`config.mk`:
```
export PLATFORM = ihp-sg13g2
export DESIGN_NAME = rgb_pwm_sequencer
export DESIGN_NICKNAME = d
export VERILOG_FILES = /design/src/rtl/rgb_pwm_sequencer_pkg.sv /design/src/rtl/rgb_pwm_sequencer_pwm_channel.sv /design/src/rtl/rgb_pwm_sequencer.sv
export SDC_FILE = /design/constraint.sdc
export NUM_CORES = 1
export LEC_CHECK = 0
export ABC_AREA = 0
export BUFFER_PORTS_ARGS = -buffer_cell sg13g2_buf_4
export CAP_MARGIN = 25
export CORE_MARGIN = 20
export CORE_UTILIZATION = 60
export DETAILED_ROUTE_END_ITERATION = 8
export GPL_TIMING_DRIVEN = 0
export PLACE_DENSITY = 0.82
export SYNTH_ARGS = -nofsm -noshare
export SYNTH_HDL_FRONTEND = slang
export SYNTH_SLANG_ARGS = --single-unit
```
`constraint.sdc`:
```
create_clock -name int_osc -period 1.5 [get_ports int_osc]
set_input_delay 0.3 -clock int_osc [delete_from_list [all_inputs] [get_ports int_osc]]
set_output_delay 0.3 -clock int_osc [all_outputs]
set_load 0.05 [all_outputs]
```
`src/rtl/rgb_pwm_sequencer_pkg.sv`:
```
// Shared definitions for the RGB PWM sequencer: mode codes, fade FSM
// states, colour indices and the colour rotation helper.
package rgb_pwm_sequencer_pkg;

  typedef enum logic [1:0] {
    MODE_OFF    = 2'd0,
    MODE_STATIC = 2'd1,
    MODE_FADE   = 2'd2,
    MODE_RSVD   = 2'd3
  } mode_e;

  typedef enum logic [1:0] {
    ST_IDLE      = 2'd0,
    ST_FADE_UP   = 2'd1,
    ST_HOLD      = 2'd2,
    ST_FADE_DOWN = 2'd3
  } state_e;

  localparam logic [1:0] COL_R = 2'd0;
  localparam logic [1:0] COL_G = 2'd1;
  localparam logic [1:0] COL_B = 2'd2;

  // R -> G -> B -> R; an out-of-range index recovers to R.
  function automatic logic [1:0] next_colour(input logic [1:0] col);
    logic [1:0] nxt;
    case (col)
      COL_R:   nxt = COL_G;
      COL_G:   nxt = COL_B;
      COL_B:   nxt = COL_R;
      default: nxt = COL_R;
    endcase
    return nxt;
  endfunction

endpackage

```
`src/rtl/rgb_pwm_sequencer_pwm_channel.sv`:
```
// One PWM channel: a shadow duty register reloaded only at the end of a
// PWM period, and a registered compare against the shared counter.
// Ports:
//   int_osc    clock
//   rst_n      async active-low reset
//   pwm_cnt    shared free-running period counter
//   period_end high on the last count of a period
//   target     requested duty, sampled at period_end
//   pwm_out    registered PWM enable
module rgb_pwm_sequencer_pwm_channel #(
  parameter int PWM_BITS = 8
) (
  input  logic                int_osc,
  input  logic                rst_n,
  input  logic [PWM_BITS-1:0] pwm_cnt,
  input  logic                period_end,
  input  logic [PWM_BITS-1:0] target,
  output logic                pwm_out
);

  logic [PWM_BITS-1:0] duty_q, duty_d;
  logic                pwm_out_q, pwm_out_d;

  // Shadow reload only at the period end so a running period is never cut short.
  always_comb begin
    duty_d    = duty_q;
    pwm_out_d = 1'b0;
    if (period_end) begin
      duty_d = target;
    end else begin
      duty_d = duty_q;
    end
    pwm_out_d = (pwm_cnt < duty_q);
  end

  // Duty and output registers.
  always_ff @(posedge int_osc or negedge rst_n) begin
    if (!rst_n) begin
      duty_q    <= {PWM_BITS{1'b0}};
      pwm_out_q <= 1'b0;
    end else begin
      duty_q    <= duty_d;
      pwm_out_q <= pwm_out_d;
    end
  end

  assign pwm_out = pwm_out_q;

endmodule

```
`src/rtl/rgb_pwm_sequencer.sv`:
```
// RGB PWM sequencer driving the RGB0/1/2PWM enables of the LED driver.
// Modes: off, static colour from static_rgb, or an R->G->B fade cycle
// (fade up, hold at full, fade down).
// Ports:
//   int_osc     clock (internal oscillator)
//   rst_n       async active-low reset
//   enable      1 = prescaler/fade advance, 0 = frozen (PWM keeps running)
//   mode        0 off, 1 static, 2 fade, 3 off
//   static_rgb  {r,g,b} duties used in static mode
//   pwm_r/g/b   PWM enables
//   step_tick   one-cycle pulse per brightness step
//   colour_idx  active fade colour (0 R, 1 G, 2 B)
module rgb_pwm_sequencer
  import rgb_pwm_sequencer_pkg::*;
#(
  parameter int PWM_BITS   = 8,
  parameter int STEP_DIV   = 46875,
  parameter int HOLD_STEPS = 256
) (
  input  logic                  int_osc,
  input  logic                  rst_n,
  input  logic                  enable,
  input  logic [1:0]            mode,
  input  logic [3*PWM_BITS-1:0] static_rgb,
  output logic                  pwm_r,
  output logic                  pwm_g,
  output logic                  pwm_b,
  output logic                  step_tick,
  output logic [1:0]            colour_idx
);

  localparam int PRE_W  = $clog2(STEP_DIV + 1);
  localparam int HOLD_W = $clog2(HOLD_STEPS + 1);
  localparam logic [PWM_BITS-1:0] CNT_MAX   = {PWM_BITS{1'b1}};
  localparam logic [PWM_BITS-1:0] LVL_ONE   = PWM_BITS'(1);
  localparam logic [PWM_BITS-1:0] LVL_TOP   = CNT_MAX - LVL_ONE;
  localparam logic [PRE_W-1:0]    PRE_LAST  = PRE_W'(STEP_DIV - 1);
  localparam logic [HOLD_W-1:0]   HOLD_LAST = HOLD_W'(HOLD_STEPS - 1);

  mode_e               mode_s;
  logic [PWM_BITS-1:0] pwm_cnt_q, pwm_cnt_d;
  logic [PRE_W-1:0]    presc_q, presc_d;
  logic [HOLD_W-1:0]   hold_q, hold_d;
  logic [PWM_BITS-1:0] level_q, level_d;
  logic [1:0]          colour_q, colour_d;
  state_e              state_q, state_d;
  logic                period_end_s;
  logic                step_tick_s;
  logic [PWM_BITS-1:0] tgt_r_s, tgt_g_s, tgt_b_s;

  assign mode_s       = mode_e'(mode);
  assign pwm_cnt_d    = pwm_cnt_q + LVL_ONE;
  assign period_end_s = (pwm_cnt_q == CNT_MAX);
  assign step_tick_s  = enable & (presc_q == PRE_LAST);

  // Prescaler and fade FSM next-state; leaving fade mode parks everything in IDLE.
  always_comb begin
    state_d  = state_q;
    level_d  = level_q;
    hold_d   = hold_q;
    colour_d = colour_q;
    if (!enable) begin
      presc_d = presc_q;
    end else if (step_tick_s) begin
      presc_d = {PRE_W{1'b0}};
    end else begin
      presc_d = presc_q + PRE_W'(1);
    end

    if (mode_s != MODE_FADE) begin
      state_d  = ST_IDLE;
      level_d  = {PWM_BITS{1'b0}};
      hold_d   = {HOLD_W{1'b0}};
      colour_d = COL_R;
    end else begin
      case (state_q)
        ST_IDLE: begin
          // Every entry into fade mode restarts the cycle cleanly.
          state_d  = ST_FADE_UP;
          level_d  = {PWM_BITS{1'b0}};
          hold_d   = {HOLD_W{1'b0}};
          colour_d = COL_R;
          presc_d  = {PRE_W{1'b0}};
        end
        ST_FADE_UP: begin
          if (step_tick_s) begin
            level_d = level_q + LVL_ONE;
            if (level_q == LVL_TOP) begin
              state_d = ST_HOLD;
              hold_d  = {HOLD_W{1'b0}};
            end else begin
              state_d = ST_FADE_UP;
            end
          end else begin
            level_d = level_q;
          end
        end
        ST_HOLD: begin
          if (step_tick_s) begin
            if (hold_q == HOLD_LAST) begin
              state_d = ST_FADE_DOWN;
              hold_d  = {HOLD_W{1'b0}};
            end else begin
              hold_d = hold_q + HOLD_W'(1);
            end
          end else begin
            hold_d = hold_q;
          end
        end
        ST_FADE_DOWN: begin
          if (step_tick_s) begin
            level_d = level_q - LVL_ONE;
            // Reaching zero hands over to the next colour in the same cycle.
            if (level_q == LVL_ONE) begin
              colour_d = next_colour(colour_q);
              state_d  = ST_FADE_UP;
            end else begin
              state_d = ST_FADE_DOWN;
            end
          end else begin
            level_d = level_q;
          end
        end
        default: begin
          state_d = ST_IDLE;
        end
      endcase
    end
  end

  // Target duty per channel; applied by the channels at the next period end.
  always_comb begin
    tgt_r_s = {PWM_BITS{1'b0}};
    tgt_g_s = {PWM_BITS{1'b0}};
    tgt_b_s = {PWM_BITS{1'b0}};
    case (mode_s)
      MODE_STATIC: begin
        tgt_r_s = static_rgb[3*PWM_BITS-1 -: PWM_BITS];
        tgt_g_s = static_rgb[2*PWM_BITS-1 -: PWM_BITS];
        tgt_b_s = static_rgb[PWM_BITS-1:0];
      end
      MODE_FADE: begin
        case (colour_q)
          COL_R:   tgt_r_s = level_q;
          COL_G:   tgt_g_s = level_q;
          COL_B:   tgt_b_s = level_q;
          default: tgt_r_s = {PWM_BITS{1'b0}};
        endcase
      end
      default: begin
        tgt_r_s = {PWM_BITS{1'b0}};
      end
    endcase
  end

  // Counter, prescaler and FSM registers.
  always_ff @(posedge int_osc or negedge rst_n) begin
    if (!rst_n) begin
      pwm_cnt_q <= {PWM_BITS{1'b0}};
      presc_q   <= {PRE_W{1'b0}};
      hold_q    <= {HOLD_W{1'b0}};
      level_q   <= {PWM_BITS{1'b0}};
      colour_q  <= COL_R;
      state_q   <= ST_IDLE;
    end else begin
      pwm_cnt_q <= pwm_cnt_d;
      presc_q   <= presc_d;
      hold_q    <= hold_d;
      level_q   <= level_d;
      colour_q  <= colour_d;
      state_q   <= state_d;
    end
  end

  rgb_pwm_sequencer_pwm_channel #(.PWM_BITS(PWM_BITS)) u_ch_r (
    .int_osc(int_osc), .rst_n(rst_n), .pwm_cnt(pwm_cnt_q),
    .period_end(period_end_s), .target(tgt_r_s), .pwm_out(pwm_r)
  );

  rgb_pwm_sequencer_pwm_channel #(.PWM_BITS(PWM_BITS)) u_ch_g (
    .int_osc(int_osc), .rst_n(rst_n), .pwm_cnt(pwm_cnt_q),
    .period_end(period_end_s), .target(tgt_g_s), .pwm_out(pwm_g)
  );

  rgb_pwm_sequencer_pwm_channel #(.PWM_BITS(PWM_BITS)) u_ch_b (
    .int_osc(int_osc), .rst_n(rst_n), .pwm_cnt(pwm_cnt_q),
    .period_end(period_end_s), .target(tgt_b_s), .pwm_out(pwm_b)
  );

  assign step_tick  = step_tick_s;
  assign colour_idx = colour_q;

endmodule
```
== After elaboration in Yosys (flattened, before gate mapping) ==
Index checks and enable logic that the tools add are counted.
Word-level totals
  logic and storage cells: 82
  bits in registers: 72
  input bits: 29
Cells by class
  add/sub/neg operators: 5
  muxes and demuxes: 33
  order comparisons: 3
  reductions and logical operators: 9
  bitwise logic cells: 1
  eq/ne operators: 19
Operator list (number)
  16-bit 2-to-1 mux: 4
  8-bit 2-to-1 mux: 6
  8-bit one-hot mux with 2 select lines: 3
  9-bit 2-to-1 mux: 5
  9-bit one-hot mux with 3 select lines: 1
  8-bit less-than comparator: 3
  8-bit one-hot mux with 3 select lines: 1
  2-bit 2-to-1 mux: 10
  3-bit != test (second input constant): 6
  16-bit by 1-bit adder with 16-bit output (second input constant): 1
  8-bit by 1-bit adder with 8-bit output (second input constant): 2
  16-bit == test (second input constant): 1
  8-bit == test (second input constant): 2
  9-bit by 1-bit adder with 9-bit output (second input constant): 1
  9-bit by 8-bit == test with 1-bit output (second input constant): 1
  2-bit == test (second input constant): 4
  8-bit by 1-bit == test with 1-bit output (second input constant): 1
  2-bit one-hot mux with 2 select lines: 2
  2-bit one-hot mux with 4 select lines: 1
  4-bit AND reduction: 2
  4-bit nonzero test: 2
  8-bit by 1-bit subtractor with 8-bit output (second input constant): 1
  2-bit by 1-bit == test with 1-bit output (second input constant): 3
  3-bit AND reduction: 2
  4 further kinds: 5

== Depth between registers and ports, before layout ==
Gate-level depths: netlist (run 1).
  depth in word-level cells: 6
  gate-level depth with buffers: 9
  gate-level depth less buffers: 7

== By module ==
A second synthesis (run 1) with hierarchy kept.
Unflattened totals
  cells, all modules: 471
  area, all modules: 7406.7 um^2
By module, submodules not included
  rgb_pwm_sequencer: cells an instance 342, area an instance 5006.5 um^2, seq. area each 2204.5 um^2, instances 1
  rgb_pwm_sequencer_pwm_channel: cells an instance 43, area an instance 800.1 um^2, seq. area each 440.9 um^2, instances 3

== Least setup slack after synthesis (run 1) ==
OpenSTA, ideal clock, no wires.
  path type: flip-flop to flip-flop
  from: reg presc_q[1]
  to: reg presc_q[0]
  cell stages (with the launch flop): 9
  setup slack: 204 ps
  buffers on the path: 2
  clock period less this slack: 1296 ps
  data arrival time: 1176 ps
  cells stage by stage: dfrbpq_1 > nand3_1 > nor4_2 > nand2_1 > buf_4 > inv_1 > or2_1 > buf_2 > nor2_1
On the way
  word-level cells in the longest chain between the ends: 6
RTL lines
  from (decl): RTL line rgb_pwm_sequencer.sv:42  | logic [PRE_W-1:0] presc_q, presc_d;
  from (signal assigned): RTL line rgb_pwm_sequencer.sv:160  | presc_q <= {PRE_W{1'b0}};
  from (signal assigned): RTL line rgb_pwm_sequencer.sv:167  | presc_q <= presc_d;
  16-bit == test (*): RTL line rgb_pwm_sequencer.sv:54  | assign step_tick_s = enable & (presc_q == PRE_LAST);
  1-bit bitwise AND (*): RTL line rgb_pwm_sequencer.sv:54
  net step_tick: RTL line rgb_pwm_sequencer.sv:28  | output logic step_tick,
  16-bit 2-to-1 mux (*): RTL line rgb_pwm_sequencer.sv:64  | end else if (step_tick_s) begin
  16-bit 2-to-1 mux (*): RTL line rgb_pwm_sequencer.sv:62  | if (!enable) begin
  16-bit 2-to-1 mux: RTL line rgb_pwm_sequencer.sv:76  | case (state_q)
  16-bit 2-to-1 mux (*): RTL line rgb_pwm_sequencer.sv:70  | if (mode_s != MODE_FADE) begin
  net presc_d[0]: RTL line rgb_pwm_sequencer.sv:42
The timed path passes the listed nets; every way through them passes the cells marked *.
A chain may end at the register's enable or synchronous reset.

== Final worst setup path (run 1) ==
  from: reg presc_q[4]
  to: out step_tick
On the way
  word-level cells in the longest chain between the ends: 2
RTL lines (RTL line)
  16-bit == test: rgb_pwm_sequencer.sv:54
  1-bit bitwise AND: rgb_pwm_sequencer.sv:54
  to (decl): rgb_pwm_sequencer.sv:28
Every way passes these cells.

==> results of run 1 <==
-- cells in the mapped netlist --
master    number
or2_1          3
nand4_1        6
a221oi_1       4
nor2b_1       12
buf_4          5
a21oi_2        1
and3_1         3
xnor2_1       12
nand3_1       17
nor4_1         4
a21o_1         4
xor2_1        11
or4_2          1
nand2_1       33
nor3_1        12
nor2_2         6
buf_2          6
nor4_2         1
buf_1         13
o21ai_1       41
a21oi_1       44
buf_8          6
and4_1         3
and2_1        15
mux2_2         1
nor2_1        63
nand3b_1       3
buf_16         1
nand2b_1      16
or4_1          1
inv_1         24
dfrbpq_1      72
a22oi_1       32
-- flip-flops by register name, indices dropped and copies added, names as in the netlist, 2 cells and up --
| signal | flops |
|---|---|
| presc_q | 16 |
| hold_q | 9 |
| level_q | 8 |
| pwm_cnt_q | 8 |
| u_ch_b.duty_q | 8 |
| u_ch_g.duty_q | 8 |
| u_ch_r.duty_q | 8 |
| colour_idx | 2 |
| state_q | 2 |
-- worst paths after layout --
check | from | cells past startpoint | slack, ps | endpoint
max | presc_q[4]$_DFF_PN0_ | 7 | -9 | step_tick
min | enable | 3 | 180 | presc_q[0]$_DFF_PN0_
max reg2reg | presc_q[4]$_DFF_PN0_ | 12 | 20 | level_q[6]$_DFFE_PN0P_
min reg2reg | pwm_cnt_q[0]$_DFF_PN0_ | 1 | 290 | pwm_cnt_q[0]$_DFF_PN0_
max in group asynchronous | rst_n | 4 | 660 | hold_q[8]$_DFFE_PN0P_
min in group asynchronous | rst_n | 3 | 510 | u_ch_r.duty_q[7]$_DFFE_PN0P_
-- cell families (layout without fill, tap and decap cells) --
group                  Yosys count  after routing
AND/OR/NAND/NOR                199            199
AO/OA/AOI/OAI                  126            126
multiplexers                     1              1
buffers and inverters           55            189
XOR/XNOR                        23             23
flip-flops                      72             72
-- layout by cell type (no fill, tap or decap), drive strengths merged, types with 5 or more instances in the layout --
| cell | n |
|---|---|
| xnor2 | 12 |
| inv | 32 |
| dfrbpq | 72 |
| nor4 | 5 |
| nor3 | 12 |
| nor2 | 69 |
| a21oi | 45 |
| nand2 | 33 |
| nor2b | 12 |
| nand2b | 16 |
| o21ai | 41 |
| xor2 | 11 |
| nand3 | 17 |
| a22oi | 32 |
| and2 | 15 |
| nand4 | 6 |
| buf | 157 |
-- power breakdown --
group / internal, mW / switching, mW / total, mW
clock network: 0.820 / 0.537 / 1.36
registers: 2.54 / 0.0202 / 2.56
logic: 0.0959 / 0.111 / 0.207
total: 3.46 / 0.668 / 4.13
-- critical path: stages, from the launching register on --
cell	delay (ps)
dfrbpq_2	190
nand3_1	110
buf_2	100
nor4_2	180
nand2_2	100
buf_8	100
inv_8	30
buf_16	70
-- layout make-up --
class,instances,area [um2],share of cell area
sequential,72,3550,0.387
multi-input combinational,349,3370,0.367
timing repair buffer,114,1290,0.140
clock buffer,17,392,0.0427
buffer,26,390,0.0425
inverter,24,145,0.0158
clock inverter,8,43.5,0.00475
-- metal layers --
metal   global-route usage  vias up
Metal1                   -     1961
Metal2               0.269     1862
Metal3               0.125      209
Metal4             0.00576        0
Metal5                   0        -
-- through the flow --
| step | instances | worst slack (ps) | instance area (um2) |
|---|---|---|---|
| 2_1_floorplan | 476 | 204 | 7390 |
| 3_3_place_gp | 510 | 16.7 | 7880 |
| 3_5_place_dp | 544 | -468 | 8130 |
| 4_1_cts | 608 | -93.5 | 8990 |
| 5_1_grt | 610 | -101 | 9170 |
| 6_report | 610 | -9.24 | 9170 |
-- repair_timing --
action                     in CTS  in global routing
resized for setup              30                 32
hold endpoints to repair        0                  0
setup endpoints to repair      48                 52
setup buffers                  44                 13
pin swaps                      15                 26
==> results.toml, run 1 <==
[power_and_ir_drop]
totalPowerFinal_mw = 4.13
worst_ir_drop_vdd_mv = 6.00
power_density_mw_per_mm2 = 450
p_leak_nw = 232

[cts]
cts_buffers = 17
ctsHoldBuffers = 0
insertion_delay_ps = 340
clockBufferDepth = 2
ctsRootBufferMaster = "buf_4"
cts_sinks = 72
path_clk_slew_ps = 30
htreeDepth = 4
cts_tree = "done"

[sta]
fin_setup_tns_ps = -9.24
hold-worst-slack_ps = 178
hold_viol_final = 0
min_period_ps = 1510
final.period_utilization = 1.01
setup_viol = 1
drv_slew = 0
fanout_violations = 1
worstMarginPinSlew_ps = 313
fin_skew_ps = 4.57
setup_slack_ps = -9.24
max_freq_ghz = 0.663
max_slew_margin = 0.875
rsz0062_at_grt = "yes"

[cells_and_area]
area_growth_pct = 24.2
fill_cells = 475
drive_above_1_share = 0.189
num-nets-final = 633
post-route-util = 0.785
diodes = 0

[critical_path]
critPathKind = "register to output port"
endpoint_kind = "output port"
cp.required_ps = 1200
start_kind = "register"
worstPathArrival_ps = 1210
cp_max_fo = 2

[logic_synthesis]
synth-compound-area-share = 0.168
synthCells = 476
ys_seq_area_frac = 0.478
syn-num-nets = 505
avgSynthCellArea_um2 = 15.5
synth-simple-area-share = 0.233
yosys.cell_types.count = 33
muxShareOfSynthArea = 0.00270
synth.area.top_cells = "dfrbpq_1, nor2_1, a21oi_1, o21ai_1, a22oi_1"
synth_top_area_frac = 0.478
synth_xor_area_frac = 0.0452
ys_warn_count = 1
synth_top_area_cell = "dfrbpq_1"
ys_ff_latch = 72
synth_comb_area_leader = "simple AND/OR/NAND/NOR gates"
syn-cell-area_mm2 = 0.00739

[route]
drt-initial-drc-count = 261
drcViolationCount = 0
viasPerCell = 6.61
top_layer = "Metal4"
dr_total_vias = 4032
routedLengthmetal2_um = 8830
drt_pass1_iterations = 5
wl_metal3_um = 6020
dr_wl_metal4_um = 1110
ant_nets = 0
wl_per_cell_um = 26.2
finalWirelength_um = 16000

[die]
fp.dieArea_mm2 = 0.0228
taps = 0
num_rows = 28
io_pins = 35
die_h_um = 151
fp.dieW_um = 151
start_util = 0.632
coreArea_mm2 = 0.0117

[global_route]
grt_pass1_wl_um = 24200
grt_pass1_vias = 3762
grt_usage = 0.0953
antenna_found_initial = 0
grt_max_degree = 17
grt-ovfl-total = 0

[min_path]
worstHoldPathType = "primary input to register"

[status]
status = "finished with violations"
violations = "fanout limit, setup timing"

[job]
maxCapViolCount = 0

[placed_design]
portBuffers = 34
hpwl_um = 11000
place_congestion = 0.495
Note: power is estimated with default switching activity, not from simulation.
==> run 2: changes to the inputs <==
==> constraint.sdc (replaced) <==
create_clock -name int_osc -period 1.5 [get_ports int_osc]
set_input_delay 0.3 -clock int_osc [delete_from_list [all_inputs] [get_ports int_osc]]
set_output_delay 0.3 -clock int_osc [all_outputs]
set_load 0.1 [all_outputs]
==> results.toml, run 2 (synthesis results as in run 1) <==
[status]
status = "finished with violations"
violations = "fanout limit, setup timing"

[job]
maxCapViolCount = 0

[placed_design]
place_congestion = 0.495
hpwl_um = 11000
portBuffers = 34
placed_area_mm2 = 0.00813

[critical_path]
cpMaxStageDelayCell = "dfrbpq_2"
endpoint_kind = "output port"
reg2reg_to = "pwm_cnt_q[3]$_DFF_PN0_"
crit_path_end = "step_tick"
crit_buf_inv = 4
cp_max_fo = 4
reg2reg_depth = 16
critPathTopFamily = "simple AND/OR/NAND/NOR gates"
worstPathCellList = "nand3_1 -> buf_2 -> nor4_2 -> nand2_2 -> buf_8 -> inv_8 -> buf_16"
start_kind = "register"
critPathKind = "register to output port"
worstPathArrival_ps = 1220
reg2reg_from = "pwm_cnt_q[1]$_DFF_PN0_"
cpPeakStageDelay_ps = 190
cp.depth = 7
startpoint = "presc_q[4]$_DFF_PN0_"
cp.required_ps = 1200
reg2reg_slack_ps = 10

[route]
finalWirelength_um = 15600
viasPerCell = 6.54
dr_total_vias = 3968
ant_nets = 0
drt_pass1_iterations = 5
drcViolationCount = 0
wl_per_cell_um = 25.8
drt-initial-drc-count = 276

[sta]
setup_viol = 1
worstMarginPinSlew_ps = 300
max_slew_margin = 0.880
final.period_utilization = 1.01
rsz0062_at_grt = "yes"
fin_skew_ps = 4.43
fanout_violations = 1
max_freq_ghz = 0.658
hold_viol_final = 0
fin_setup_tns_ps = -19.4
drv_slew = 0
min_period_ps = 1520
setup_slack_ps = -19.4

[cells_and_area]
multi_input_area_mm2 = 0.00335
reg.largest.list = "presc_q (16), hold_q (9)"
diodes = 0
num-nets-final = 630
mostFrequentLayoutCells = "buf_1, nor2_1, dfrbpq_1"
area_growth_pct = 22.2
largest_register = "presc_q"
layout_commonest_cell = "buf_1"
drive_above_1_share = 0.180
largest_register_ffs = 16
finalInstanceArea_mm2 = 0.00903
seq_area_mm2 = 0.00355
fill_cells = 485

[die]
start_util = 0.632
taps = 0
num_rows = 28
die_h_um = 151
coreArea_mm2 = 0.0117
fp.dieArea_mm2 = 0.0228
io_pins = 35
fp.dieW_um = 151

[global_route]
grt_pass1_vias = 3756
grt_pass1_wl_um = 24100
antenna_found_initial = 0
grt-ovfl-total = 0
grt_max_degree = 17
grt_usage = 0.0949

[min_path]
hp-start = "enable"
worstHoldPathType = "primary input to register"

[cts]
cts_tree = "done"
htreeDepth = 4
ctsRootBufferMaster = "buf_4"
clockBufferDepth = 2
path_clk_slew_ps = 30
insertion_delay_ps = 340
cts_sinks = 72
ctsHoldBuffers = 0
cts_buffers = 17

[power_and_ir_drop]
totalPowerFinal_mw = 4.12
worst_ir_drop_vdd_mv = 6.57
p_leak_nw = 237
power_density_mw_per_mm2 = 457
## run 2: what timing repair did
item,4_1_cts,5_1_grt
pin swaps,14,15
gates resized for setup,30,22
setup buffers,42,11
endpoints found under the setup margin,48,51
## run 2: power by group
group / internal (mW) / total (mW) / switching [mW]
Clock: 0.819 / 1.35 / 0.535
Sequential: 2.54 / 2.56 / 0.0203
Combinational: 0.0958 / 0.205 / 0.109
## run 2: worst min path at each step
stage,endpoint,cells past startpoint
after floorplan,hold_q[8]$_DFFE_PN0P_,2
after global placement,hold_q[8]$_DFFE_PN0P_,2
after detailed placement,hold_q[8]$_DFFE_PN0P_,2
after CTS,presc_q[0]$_DFF_PN0_,3
after global routing,presc_q[0]$_DFF_PN0_,3
final,presc_q[0]$_DFF_PN0_,3
## run 2: through the flow
| step | util | worst slack, ps | std cells | hold WS [ps] |
|---|---|---|---|---|
| floorplan | - | 25.8 | 476 | 253 |
| global placement | 0.674 | 16.7 | 510 | 265 |
| detailed placement | 0.695 | -468 | 544 | 289 |
| CTS | 0.769 | -104 | 607 | 148 |
| global route | 0.773 | -115 | 607 | 146 |
| finish | 0.773 | -19.4 | 607 | 179 |
## run 2: final cells by class
type / instances / area share
Buffer: 27 / 0.0416
Inverter: 24 / 0.0163
Timing Repair Buffer: 110 / 0.130
Clock inverter: 8 / 0.00482
Clock buffer: 17 / 0.0434
Sequential cell: 72 / 0.393
Multi-Input combinational cell: 349 / 0.371
## run 2: worst min-delay path, cell delays in order
cell and delay [ps]:
buf_4 70, xnor2_1 80, nor2_1 30
## run 2: layer usage
metal,global-route usage,routed length [um]
Metal3,0.124,5770
Metal5,0,13
Metal4,0.00555,1130
Metal2,0.269,8730
==> run 3: changes to the inputs <==
Settings changed: CELL_PAD_IN_SITES_DETAIL_PLACEMENT set to 0, CELL_PAD_IN_SITES_GLOBAL_PLACEMENT set to 1, CORE_UTILIZATION 60 to 48, PLACE_DENSITY 0.82 to 0.85.
==> results.toml, run 3 (synthesis results as in run 1) <==
[status]
status = "finished with violations"
violations = "fanout limit, setup timing"

[critical_path]
cp.required_ps = 1200
reg2reg_to = "colour_idx[0]$_DFFE_PN0P_"
cp_max_fo = 4
worstPathArrival_ps = 1310
reg2reg_from = "presc_q[8]$_DFF_PN0_"
start_kind = "register"
reg2reg_depth = 11
startpoint = "presc_q[8]$_DFF_PN0_"
critPathKind = "register to output port"
endpoint_kind = "output port"
reg2reg_slack_ps = -30

[route]
wl_metal3_um = 5970
dr_total_vias = 3943
ant_nets = 0
viasPerCell = 6.50
routedLengthmetal2_um = 8720
drt_pass1_iterations = 4
wl_per_cell_um = 25.4
drcViolationCount = 0
drt-initial-drc-count = 233
finalWirelength_um = 15400
dr_wl_metal4_um = 654

[sta]
min_period_ps = 1610
hold_viol_final = 0
fanout_violations = 1
drv_slew = 0
rsz0062_at_grt = "yes"
setup_slack_ps = -110
setup_viol = 3
max_slew_margin = 0.875
max_freq_ghz = 0.621
fin_skew_ps = 3.94
final.period_utilization = 1.07
worstMarginPinSlew_ps = 314

[cells_and_area]
stdcell_count = 607
num-nets-final = 630
drive_above_1_share = 0.183
diodes = 0
reg.largest.list = "presc_q (16), hold_q (9)"
largest_register_ffs = 16
largest_register = "presc_q"
area_growth_pct = 23.6
layout_commonest_cell = "buf_1"
mostFrequentLayoutCells = "buf_1, nor2_1, dfrbpq_1"

[die]
start_util = 0.493
coreArea_mm2 = 0.0150
fp.dieArea_mm2 = 0.0269
fp.dieW_um = 164
die_h_um = 164
taps = 0
num_rows = 32
io_pins = 35

[min_path]
hp-start = "enable"
hold_path_end = "presc_q[0]$_DFF_PN0_"
hold-path-cell-count = 3
worstHoldPathType = "primary input to register"

[job]
maxCapViolCount = 0

[global_route]
antenna_found_initial = 0
grt_pass1_wl_um = 24600
grt-ovfl-total = 0
grt_usage = 0.0801
grt_max_degree = 17
grt_pass1_vias = 3838

[placed_design]
hpwl_um = 11100
place_ws_ps = -550
place_congestion = 0.459
portBuffers = 34
dpl.cell_count = 545

[cts]
cts_tree = "done"
insertion_delay_ps = 330
cts_sinks = 72
htreeDepth = 4
cts_buffers = 17
ctsHoldBuffers = 0
ctsRootBufferMaster = "buf_4"
clockBufferDepth = 2
path_clk_slew_ps = 30

[power_and_ir_drop]
worst_ir_drop_vdd_mv = 16.6
power_density_mw_per_mm2 = 454
p_leak_nw = 433
totalPowerFinal_mw = 4.14
run 3: cell count changes in the layout (fill, tap and decap cells not counted), moves of 3 or more:
cell | previous run | this run
a21oi_1 | 44 | 41
a21oi_2 | 1 | 4
buf_2 | 11 | 7
buf_8 | 27 | 30
run 3: area by class of cell:
class                   instances  area (um2)
clock buffers                  17         392
repair buffers                109        1250
inverters                      24         145
plain buffers                  28         385
fillers                       767        5850
multi-input cells             349        3370
clock inverters                 8        43.5
flip-flops and latches         72        3550
run 3: repair_timing:
action / CTS / global route
pin swaps: 23 / 24
gates resized for setup: 38 / 23
setup endpoints to repair: 49 / 49
setup buffers: 29 / 20
run 3: where the power goes:
group          internal (mW)  switching [mW]
registers               2.54          0.0153
logic                  0.106           0.117
clock network          0.819           0.542
total                   3.47           0.674
run 3: worst max path at each step:
stage          depth (start not counted)                           end
2_1_floorplan                          8          presc_q[0]$_DFF_PN0_
3_3_place_gp                           7          presc_q[4]$_DFF_PN0_
3_5_place_dp                          12  u_ch_g.duty_q[7]$_DFFE_PN0P_
4_1_cts                                7                     step_tick
5_1_grt                                8                     step_tick
6_report                               8                     step_tick
run 3: metal layers:
layer | up-vias | track usage | part of all wire
Metal1 | 1955 | - | -
Metal2 | 1843 | 0.220 | 0.57
Metal3 | 139 | 0.111 | 0.39
Metal4 | 6 | 0.00291 | 0.042
Metal5 | - | 0 | 0.0031
run 3: metrics by stage:
step	setup TNS [ps]	area, um2	util	hold slack [ps]
after floorplan	0	7390	-	253
after global placement	-210	7880	0.526	265
after detailed placement	-15600	8130	0.543	273
after CTS	-404	8990	0.600	158
after global routing	-1320	9130	0.609	163
final	-154	9130	0.609	176
run 3: worst max-delay path: stages (launching register included):
cell and delay (ps):
dfrbpq_2 190, buf_8 70, nand4_1 180, nor3_2 180, nand2_2 80, buf_4 100, buf_16 80, inv_8 30
buf_16 80
